<file path="src/rtl/dec_rat_recover_ctrl_pkg.sv">
// ---------------------------------------------------------------------------
// dec_rat_recover_ctrl_pkg
// Shared rename-stage constants and the flush-recovery FSM encoding.
//   ARF_NUM / ARF_W : architectural register count and code width
//   PRF_W           : physical register code width
//   LANES           : speculative RAT write ports used per walk beat
//   BEATS / IDX_W   : walk length in beats and beat-index width
// ---------------------------------------------------------------------------
package dec_rat_recover_ctrl_pkg;

  localparam int ARF_NUM = 32;
  localparam int ARF_W   = 5;
  localparam int PRF_W   = 6;
  localparam int LANES   = 4;

  localparam int LANE_W  = $clog2(LANES);
  localparam int BEATS   = ARF_NUM / LANES;
  localparam int IDX_W   = $clog2(BEATS);

  localparam logic [IDX_W-1:0] IDX_LAST = IDX_W'(BEATS - 1);

  typedef enum logic [1:0] {
    IDLE = 2'd0,
    WALK = 2'd1,
    DONE = 2'd2
  } recover_state_t;

endpackage

</file>
<file path="src/rtl/dec_rat_recover_ctrl_if.sv">
// ---------------------------------------------------------------------------
// dec_rat_recover_ctrl_if
// Speculative RAT write-port bundle used by the recovery walk.
//   o_srat_wren         : per-lane write enable        (master -> slave)
//   o_srat_wr_arf_code  : per-lane architectural code  (master -> slave)
//   o_srat_wr_prf_code  : per-lane physical code       (master -> slave)
//   i_srat_wr_ready     : RAT accepts the current beat (slave -> master)
// The i_/o_ prefixes are named from the recovery controller's side.
// ---------------------------------------------------------------------------
interface dec_rat_recover_ctrl_if;
  import dec_rat_recover_ctrl_pkg::*;

  logic [LANES-1:0]       o_srat_wren;
  logic [LANES*ARF_W-1:0] o_srat_wr_arf_code;
  logic [LANES*PRF_W-1:0] o_srat_wr_prf_code;
  logic                   i_srat_wr_ready;

  modport master (
    output o_srat_wren,
    output o_srat_wr_arf_code,
    output o_srat_wr_prf_code,
    input  i_srat_wr_ready
  );

  modport slave (
    input  o_srat_wren,
    input  o_srat_wr_arf_code,
    input  o_srat_wr_prf_code,
    output i_srat_wr_ready
  );

endinterface

</file>
<file path="src/rtl/dec_rat_recover_lane_mux.sv">
// ---------------------------------------------------------------------------
// dec_rat_recover_lane_mux
// Picks the LANES ARAT entries addressed by one walk beat out of the flat
// ARAT read bus and builds the per-lane write port values.
//   i_walk                 : walk beat is being presented (gates all lanes)
//   i_ready                : RAT accepts the beat this cycle
//   i_idx                  : beat index
//   i_arat_flush_prf_code  : all ARAT entries, entry k at [k*PRF_W +: PRF_W]
//   o_wren / o_arf / o_prf : per-lane write enable, arch code, phys code
// ---------------------------------------------------------------------------
module dec_rat_recover_lane_mux
  import dec_rat_recover_ctrl_pkg::*;
(
  input  logic                     i_walk,
  input  logic                     i_ready,
  input  logic [IDX_W-1:0]         i_idx,
  input  logic [ARF_NUM*PRF_W-1:0] i_arat_flush_prf_code,
  output logic [LANES-1:0]         o_wren,
  output logic [LANES*ARF_W-1:0]   o_arf,
  output logic [LANES*PRF_W-1:0]   o_prf
);

  logic [PRF_W-1:0] w_arat_entry [ARF_NUM];

  genvar gi;

  generate
    for (gi = 0; gi < ARF_NUM; gi++) begin : g_entry
      assign w_arat_entry[gi] = i_arat_flush_prf_code[gi*PRF_W +: PRF_W];
    end

    for (gi = 0; gi < LANES; gi++) begin : g_lane
      localparam logic [LANE_W-1:0] LANE_ID = LANE_W'(gi);
      logic [ARF_W-1:0] w_arf;

      // Beats are LANES-aligned, so the lane number is just the low bits.
      assign w_arf = {i_idx, LANE_ID};

      // x0 is hard-wired zero in the RAT and must never be rewritten.
      assign o_wren[gi]                 = i_walk & i_ready & (w_arf != '0);
      assign o_arf[gi*ARF_W +: ARF_W]   = i_walk ? w_arf : '0;
      assign o_prf[gi*PRF_W +: PRF_W]   = i_walk ? w_arat_entry[w_arf] : '0;
    end
  endgenerate

endmodule

</file>
<file path="src/rtl/dec_rat_recover_ctrl.sv">
// ---------------------------------------------------------------------------
// dec_rat_recover_ctrl
// Flush-recovery sequencer: on a ROB flush, copies the committed ARAT into
// the speculative RAT LANES entries per beat, holding rename and retire
// stalled for the whole walk, then pulses o_recover_done for one cycle.
//   clk, rst_n             : core clock, asynchronous active-low reset
//   i_flush_req            : single-cycle flush pulse from the ROB
//   i_arat_flush_prf_code  : all ARAT entries, entry k at [k*PRF_W +: PRF_W]
//   srat                   : speculative RAT write ports (master side)
//   o_rename_stall         : blocks rename/dispatch
//   o_retire_stall         : blocks ARAT retire writes
//   o_recover_done         : one-cycle completion pulse
// ---------------------------------------------------------------------------
module dec_rat_recover_ctrl
  import dec_rat_recover_ctrl_pkg::*;
(
  input  logic                     clk,
  input  logic                     rst_n,
  input  logic                     i_flush_req,
  input  logic [ARF_NUM*PRF_W-1:0] i_arat_flush_prf_code,
  dec_rat_recover_ctrl_if.master   srat,
  output logic                     o_rename_stall,
  output logic                     o_retire_stall,
  output logic                     o_recover_done
);

  recover_state_t r_state;
  logic [IDX_W-1:0] r_idx;

  logic                   w_walk;
  logic                   w_ready;
  logic                   w_stall;
  logic [LANES-1:0]       w_wren;
  logic [LANES*ARF_W-1:0] w_arf;
  logic [LANES*PRF_W-1:0] w_prf;

  assign w_walk  = (r_state == WALK);
  assign w_ready = srat.i_srat_wr_ready;

  dec_rat_recover_lane_mux u_lane_mux (
    .i_walk                (w_walk),
    .i_ready               (w_ready),
    .i_idx                 (r_idx),
    .i_arat_flush_prf_code (i_arat_flush_prf_code),
    .o_wren                (w_wren),
    .o_arf                 (w_arf),
    .o_prf                 (w_prf)
  );

  assign srat.o_srat_wren        = w_wren;
  assign srat.o_srat_wr_arf_code = w_arf;
  assign srat.o_srat_wr_prf_code = w_prf;

  // The flush term lets the stall cover the flush cycle itself, before the
  // state register has moved out of IDLE.
  assign w_stall        = (r_state != IDLE) | i_flush_req;
  assign o_rename_stall = w_stall;
  assign o_retire_stall = w_stall;

  // A flush landing on the DONE cycle restarts the walk, so the pulse would
  // be a false completion.
  assign o_recover_done = (r_state == DONE) & ~i_flush_req;

  always_ff @(posedge clk or negedge rst_n) begin
    if (!rst_n) begin
      r_state <= IDLE;
      r_idx   <= '0;
    end else begin
      case (r_state)
        IDLE: begin
          if (i_flush_req) begin
            r_state <= WALK;
            r_idx   <= '0;
          end
        end

        WALK: begin
          if (i_flush_req) begin
            // Any beat written this cycle is simply rewritten by the restart.
            r_idx <= '0;
          end else if (w_ready) begin
            // Incrementing past the last beat wraps the index back to zero.
            r_idx <= r_idx + IDX_W'(1);
            if (r_idx == IDX_LAST) begin
              r_state <= DONE;
            end
          end
        end

        DONE: begin
          if (i_flush_req) begin
            r_state <= WALK;
            r_idx   <= '0;
          end else begin
            r_state <= IDLE;
          end
        end

        default: begin
          r_state <= IDLE;
          r_idx   <= '0;
        end
      endcase
    end
  end

endmodule

</file>
<file path="src/flat_wrapper.sv">
// flat-port wrapper written by rule: the top's interface ports become plain ports
module dec_rat_recover_ctrl_flat import dec_rat_recover_ctrl_pkg::*;
  (clk, rst_n, i_flush_req, i_arat_flush_prf_code, o_rename_stall, o_retire_stall, o_recover_done, srat_o_srat_wren, srat_o_srat_wr_arf_code, srat_o_srat_wr_prf_code, srat_i_srat_wr_ready);
  dec_rat_recover_ctrl_if srat_i ();
  input  logic clk;
  input  logic rst_n;
  input  logic i_flush_req;
  input  logic [ARF_NUM*PRF_W-1:0] i_arat_flush_prf_code;
  output logic o_rename_stall;
  output logic o_retire_stall;
  output logic o_recover_done;
  output wire logic [$bits(srat_i.o_srat_wren)-1:0] srat_o_srat_wren;
  output wire logic [$bits(srat_i.o_srat_wr_arf_code)-1:0] srat_o_srat_wr_arf_code;
  output wire logic [$bits(srat_i.o_srat_wr_prf_code)-1:0] srat_o_srat_wr_prf_code;
  input wire logic [$bits(srat_i.i_srat_wr_ready)-1:0] srat_i_srat_wr_ready;
  assign srat_o_srat_wren = srat_i.o_srat_wren;
  assign srat_o_srat_wr_arf_code = srat_i.o_srat_wr_arf_code;
  assign srat_o_srat_wr_prf_code = srat_i.o_srat_wr_prf_code;
  assign srat_i.i_srat_wr_ready = srat_i_srat_wr_ready;
  dec_rat_recover_ctrl u_core (.clk(clk), .rst_n(rst_n), .i_flush_req(i_flush_req), .i_arat_flush_prf_code(i_arat_flush_prf_code), .srat(srat_i), .o_rename_stall(o_rename_stall), .o_retire_stall(o_retire_stall), .o_recover_done(o_recover_done));
endmodule
</file>
<file path="config.mk">
export PLATFORM = ihp-sg13g2
export DESIGN_NAME = dec_rat_recover_ctrl_flat
export DESIGN_NICKNAME = d
export VERILOG_FILES = /design/src/rtl/dec_rat_recover_ctrl_pkg.sv /design/src/rtl/dec_rat_recover_ctrl_if.sv /design/src/rtl/dec_rat_recover_lane_mux.sv /design/src/rtl/dec_rat_recover_ctrl.sv /design/src/flat_wrapper.sv
export SDC_FILE = /design/constraint.sdc
export NUM_CORES = 1
export LEC_CHECK = 0
export BUFFER_PORTS_ARGS = -buffer_cell sg13g2_buf_2
export CAP_MARGIN = 20
export CORE_MARGIN = 20
export CORE_UTILIZATION = 42
export CTS_CLUSTER_DIAMETER = 100
export DETAILED_ROUTE_END_ITERATION = 12
export PLACE_DENSITY = 0.85
export SLEW_MARGIN = 20
export SYNTH_ARGS = -nofsm -noshare
export SYNTH_HDL_FRONTEND = slang
export SYNTH_SLANG_ARGS = --single-unit
</file>
<file path="constraint.sdc">
create_clock -name clk -period 1.3 [get_ports clk]
set_input_delay 0.13 -clock clk [delete_from_list [all_inputs] [get_ports clk]]
set_output_delay 0.13 -clock clk [all_outputs]
set_load 0.01 [all_outputs]
</file>
; ---- Word level (Yosys, flattened, before mapping)
; Cells that the tools add are included.
[op_classes]
addsub = 1
order_cmp = 4
n_eq_ne = 9
mux = 30
bitwise = 9
reduce_logical = 6
[op_table]
columns = operator, count
row1 = binary-select mux 6 bit (select 5 bit), 4
row2 = two-way mux 6 bit, 12
row3 = greater-or-equal comparator 6 bit (second input constant), 4
row4 = inverter 5 -> 6 bit, 4
row5 = two-way mux 5 bit, 4
row6 = two-way mux 3 bit, 3
row7 = two-way mux 2 bit, 4
row8 = inequality test 2 bit (second input constant), 3
row9 = one-hot mux 2 bit (3 select lines), 1
row10 = one-hot mux 3 bit (2 select lines), 1
row11 = nonzero test 5 bit, 1
row12 = inequality test 2 x 1 -> 1 bit (second input constant), 2
row13 = AND reduction 4 bit, 1
row14 = adder 3 x 1 -> 3 bit (second input constant), 1
row15 = bitwise AND 1 bit, 3
row16 = equality test 3 bit (second input constant), 1
row17 = inequality test 3 bit (second input constant), 1
row18 = equality test 2 x 1 -> 1 bit (second input constant), 1
row19 = equality test 2 bit (second input constant), 1
row20 = zero test 2 bit, 1
row21 = AND reduction 2 bit, 1
row22 = nonzero test 2 bit, 1
row23 = OR reduction 2 bit, 1
row24 = two-way mux 1 bit, 1
row25 = other kinds (2), 2
[word_totals]
regBits = 5
in_bits = 196
elab_cells = 61

; ---- Depth between registers and ports, before layout
[logic_depth]
word_depth = 5
mapped_depth = 8
mapped_depth_nobuf = 3

; ---- Cells and area by module
; From an unflattened synthesis, not the netlist that was laid out.
[unflattened]
hier_cells = 170
area_unflattened_um2 = 3556.2
[by_module_without_submodules]
columns = mod, instances, cells_per_inst, area_each_um2
row1 = dec_rat_recover_lane_mux, 1, 140, 3084.5
row2 = dec_rat_recover_ctrl, 1, 30, 471.7

; ---- Worst setup path after synthesis
; No wires, ideal clock.
[synth_timing]
kind = reg2out
from = register u_core.r_state[0]
to = output srat_o_srat_wr_arf_code[12]
arrival_time_ns = 0.814
required_time_ns = 1.170
path_slack_ns = 0.356
path_stages_with_launch = 8
cell_sequence = dfrbpq_1 > buf_8 > nor2b_2 > buf_8 > buf_16 > buf_8 > and2_1 > buf_1
[synth_between]
elab_chain_len = 2
[synth_rtl]
columns = item, line_no
row1 = "start, declared", dec_rat_recover_ctrl.sv:27  ; recover_state_t r_state;
row2 = "start signal, assigned", dec_rat_recover_ctrl.sv:66  ; r_state <= IDLE;
row3 = "start signal, assigned", dec_rat_recover_ctrl.sv:72  ; r_state <= WALK;
row4 = "start signal, assigned", dec_rat_recover_ctrl.sv:85  ; r_state <= DONE;
row5 = equality test 2 x 1 -> 1 bit, dec_rat_recover_ctrl.sv:37  ; assign w_walk = (r_state == WALK);
row6 = net u_core.u_lane_mux.i_walk, dec_rat_recover_lane_mux.sv:14  ; input logic i_walk,
row7 = two-way mux 5 bit, dec_rat_recover_lane_mux.sv:41  ; assign o_arf[gi*ARF_W +: ARF_W] = i_walk ? w_arf : '0;
row8 = "end, declared", flat_wrapper.sv:13  ; output wire logic [$bits(srat_i.o_srat_wr_arf_code)-1:0] srat_o_srat_wr_arf_code;
; The timed path passes the listed nets, and every way through them passes these cells.

; ---- Final worst setup path
[layout_timing]
from = register u_core.r_state[0]
to = output srat_o_srat_wr_prf_code[11]
[layout_between]
elab_chain_len = 2
[layout_rtl]
columns = item, line_no
row1 = equality test 2 x 1 -> 1 bit, dec_rat_recover_ctrl.sv:37
row2 = two-way mux 6 bit, dec_rat_recover_lane_mux.sv:42  ; assign o_prf[gi*PRF_W +: PRF_W] = i_walk ? w_arat_entry[w_arf] : '0;
row3 = "end, declared", flat_wrapper.sv:14  ; output wire logic [$bits(srat_i.o_srat_wr_prf_code)-1:0] srat_o_srat_wr_prf_code;
; No other way between the ends.

==> out/qor_table.md <==
| Metric | Value | Unit |
|:---|:---|:---|
| Outcome | finished clean | - |
| Cell area after technology mapping | 4310 | µm² |
| Core area | 9910 | µm² |
| Average instance area after synthesis | 13.3 | µm² |
| Total number of vias | 3383 | - |
| Global-route wire length before repair | 24600 | µm |
| Detailed-route wire length | 17300 | µm |
| Master of the slowest instance on the critical path | sg13g2_dfrbpq_1 | - |
| Clock latency on the worst-skew pair | 0.16 | ns |
| Overall overflow remaining after global route | 0 | - |
| Post-synthesis register bit count | 5 | - |
| Reg-to-reg startpoint | u_core.r_idx[1] | - |
| Final period util | 0.968 | - |
| Worst-case headroom to the max-slew limit | 0.928 | - |
| Combinational family with the most area after synthesis | multiplexers | - |
| Simple-gate share of the synthesized area | 0.329 | - |
| Number of unique standard cell types used by synthesis | 25 | - |
| Routed vias/inst | 5.92 | - |
| Final core utilization | 0.652 | - |
| Worst Hold Margin | 0.131 | ns |
| Synth Instances | 323 | - |
| Final Power | 1140 | µW |
| Post-place instance area | 6310 | µm² |
| Fraction of synthesized area in multiplexers | 0.404 | - |
| Number of detailed-routing iterations run before antenna repair | 5 | - |
| Hold Path Class | input pin to flop | - |
| Total routed wire length on the Metal2 layer | 9800 | µm |
| Area fraction in compound gates after synthesis | 0.0194 | - |
| Leading post-synthesis cells by cell area | sg13g2_mux2_1 40%, sg13g2_nand4_1 19%, sg13g2_nand3_1 10% | - |
| Leakage power of the design | 0.261 | µW |
| Top cell type by total area after synthesis | sg13g2_mux2_1 | - |
| Number of max-capacitance violations reported | 0 | - |
| Sum of Metal4 wire segment lengths after detailed routing | 667 | µm |
| Worst setup EP type | output pin | - |
| Power density of the placed cells | 176 | nW/µm² |
| Minimum period implied by the final worst setup slack | 1.26 | ns |
| Final layout net count | 768 | - |
| Tap cell instance count | 0 | - |
| Pin count of the biggest net entering global routing | 9 | - |
| Post-route design area | 6460 | µm² |
| # setup viols final | 0 | - |
| Delay of the slowest cell on the worst path | 0.18 | ns |
| CTS buffer count | 3 | - |
| Metal3 wire length | 6870 | µm |
| Initial Util | 0.435 | - |
| Max Slew Vio Count | 0 | - |
| Critical path peak fanout | 8 | - |
| Via count of the first global-routing pass | 3386 | - |
| Crit Path Category | flop to output pin | - |
| Post-route insts no fill | 571 | - |
| Arrival time at the worst endpoint | 1.13 | ns |
| Overall die area | 20000 | µm² |
| Number of endpoints with negative hold slack in the final report | 0 | - |
| Maximum number of buffers from clock root to sink | 2 | - |
| Detailed Route Iter0 Violations | 281 | - |
| Number of warnings printed during yosys synthesis | 1 | - |
| Proportion of netlist area held by the largest area contributor | 0.404 | - |
| Xor and xnor fraction of the mapped netlist area | 0 | - |
| Layout cell share with drive strength beyond 1 | 0.506 | - |
| Number of H-tree branching levels | 1 | - |
| DRC | 0 | - |
| Number of ports placed on the die boundary | 247 | - |
| Sequential fraction of the synthesis area | 0.0568 | - |
| Clock tree from TritonCTS | built | - |
| Cells traversed along the worst timing path | nor2b_2, buf_4, buf_2, buf_1, nand4_1, nand4_1, buf_2 | - |
| Number of I/O port buffers | 242 | - |
| Global placement routability congestion | 0.636 | - |
| Placed cell count | 567 | - |
| Buffer cell driving the clock tree root | sg13g2_buf_4 | - |
| Clock tree skew after final layout | 0.000551 | ns |
| Worst-margin pin slew | 0.182 | ns |
| Number of max-fanout violations in the final report | 0 | - |
| Worst path required time | 1.17 | ns |
| Die H | 141 | µm |
| Total global routing track utilization | 0.112 | - |
| Antenna cell count | 0 | - |
| Initial antenna violation count | 0 | - |
| Startpoint Class | flop | - |
| IR drop worst, VDD | 2870 | µV |
| FP Rows | 26 | - |
| Sum of net half-perimeters after detailed placement | 15400 | µm |
| Reg clk slew, reported paths | 0.03 | ns |
| Critical path startpoint | u_core.r_state[0] | - |
| Post-CTS setup repair buffer count | 0 | - |
| Num Clock Sinks | 5 | - |
| Maximum operating frequency | 795 | MHz |
| Routed wire length per instance | 30.4 | µm |
| Beginning of the worst hold path | i_flush_req | - |
| DIE WIDTH | 141 | µm |
| DRT antenna net count | 0 | - |
| Area added between synthesis and finish | 49.9 | % |
where the power goes:
group          switching, µW  total (µW)  internal, µW
registers               5.42         216           211
clock network           39.9         126          86.2
logic                    313         797           483
total                    358        1140           780
final timing paths:
kind / slack [ns] / cells after the start / to
max in group asynchronous: 1.09 / 1 / u_core.r_state[0]
setup reg to reg: 0.34 / 5 / u_core.r_idx[1]
min in group asynchronous: 0.19 / 1 / u_core.r_idx[2]
hold / removal: 0.13 / 2 / u_core.r_idx[1]
hold reg to reg: 0.33 / 1 / u_core.r_state[0]
setup / recovery: 0.04 / 7 / srat_o_srat_wr_prf_code[11]
critical path: cells and delay by family, from the launching register on:
family	cells	cell delay, ns
buffers and inverters	4	0.44
DFF	1	0.18
and+or+nand+nor	3	0.33
sequential cells by signal, indices dropped and copies added, names as in the netlist:
signal          flops
u_core.r_idx        3
u_core.r_state      2
cells in the final DEF (no fill, tap or decap):
cell type        count
sg13g2_nand2b_1      1
sg13g2_a22oi_1       1
sg13g2_buf_8         7
sg13g2_buf_4         8
sg13g2_inv_2         1
sg13g2_nand4_1      75
sg13g2_inv_1         7
sg13g2_dfrbpq_2      4
sg13g2_nand3b_1      1
sg13g2_o21ai_1       2
sg13g2_nor2b_1       1
sg13g2_nor4_1        1
sg13g2_a21oi_1       6
sg13g2_mux2_1       96
sg13g2_buf_1        26
sg13g2_nor2_1        2
sg13g2_buf_2       267
sg13g2_nand3_1      49
sg13g2_nand2_1       5
sg13g2_nor2_2        1
sg13g2_dfrbpq_1      1
sg13g2_and2_1        3
sg13g2_or3_1         1
sg13g2_tielo         4
sg13g2_nor2b_2       1
synthesized netlist by cell type:
master	count
sg13g2_dfrbpq_1	5
sg13g2_inv_2	1
sg13g2_nand3b_1	1
sg13g2_nand3_1	49
sg13g2_nor4_1	1
sg13g2_buf_8	8
sg13g2_a22oi_1	1
sg13g2_tielo	1
sg13g2_or3_1	1
sg13g2_inv_1	6
sg13g2_nand4_1	75
sg13g2_nand2b_1	1
sg13g2_and2_1	3
sg13g2_nand2_1	5
sg13g2_nor2_1	2
sg13g2_buf_2	22
sg13g2_o21ai_1	2
sg13g2_buf_16	2
sg13g2_nor2_2	1
sg13g2_nor2b_2	1
sg13g2_buf_4	9
sg13g2_a21oi_1	6
sg13g2_mux2_1	96
sg13g2_nor2b_1	1
sg13g2_buf_1	23
layout make-up:
cell class,count,area (µm²)
inverter,7,39.9
multi-input combinational,246,3240
clock inverter,1,5.44
clock buffer,3,43.5
sequential,5,252
fill,534,3450
tie,4,29.0
timing repair buffer,305,2850
layer usage:
layer,track usage,share of wire
Metal5,0,0
Metal3,0.159,0.40
Metal4,0.00261,0.038
Metal2,0.307,0.57
repair_timing:
item                       in CTS  in global routing
resized for setup              10                 20
hold buffers                    0                  0
pin swaps                       0                  5
setup endpoints to repair      22                 32
per-stage QoR:
stage	worst slack, ns	TNS (ns)
floorplan	0.356	0
global placement	0.158	0
finish	0.0421	0
global route	-0.0242	-0.0242
CTS	0.00177	0
detailed placement	0.119	0
logic make-up (layout without fill, tap and decap cells):
| group | after synthesis | count (layout) |
|---|---|---|
| buffers and inverters | 71 | 316 |
| muxes | 96 | 96 |
| DFF | 5 | 5 |
| AOI/OAI and AO/OA | 9 | 9 |
| other | 1 | 4 |
| and+or+nand+nor | 141 | 141 |
No activity file was read; power rests on OpenSTA's default activity.
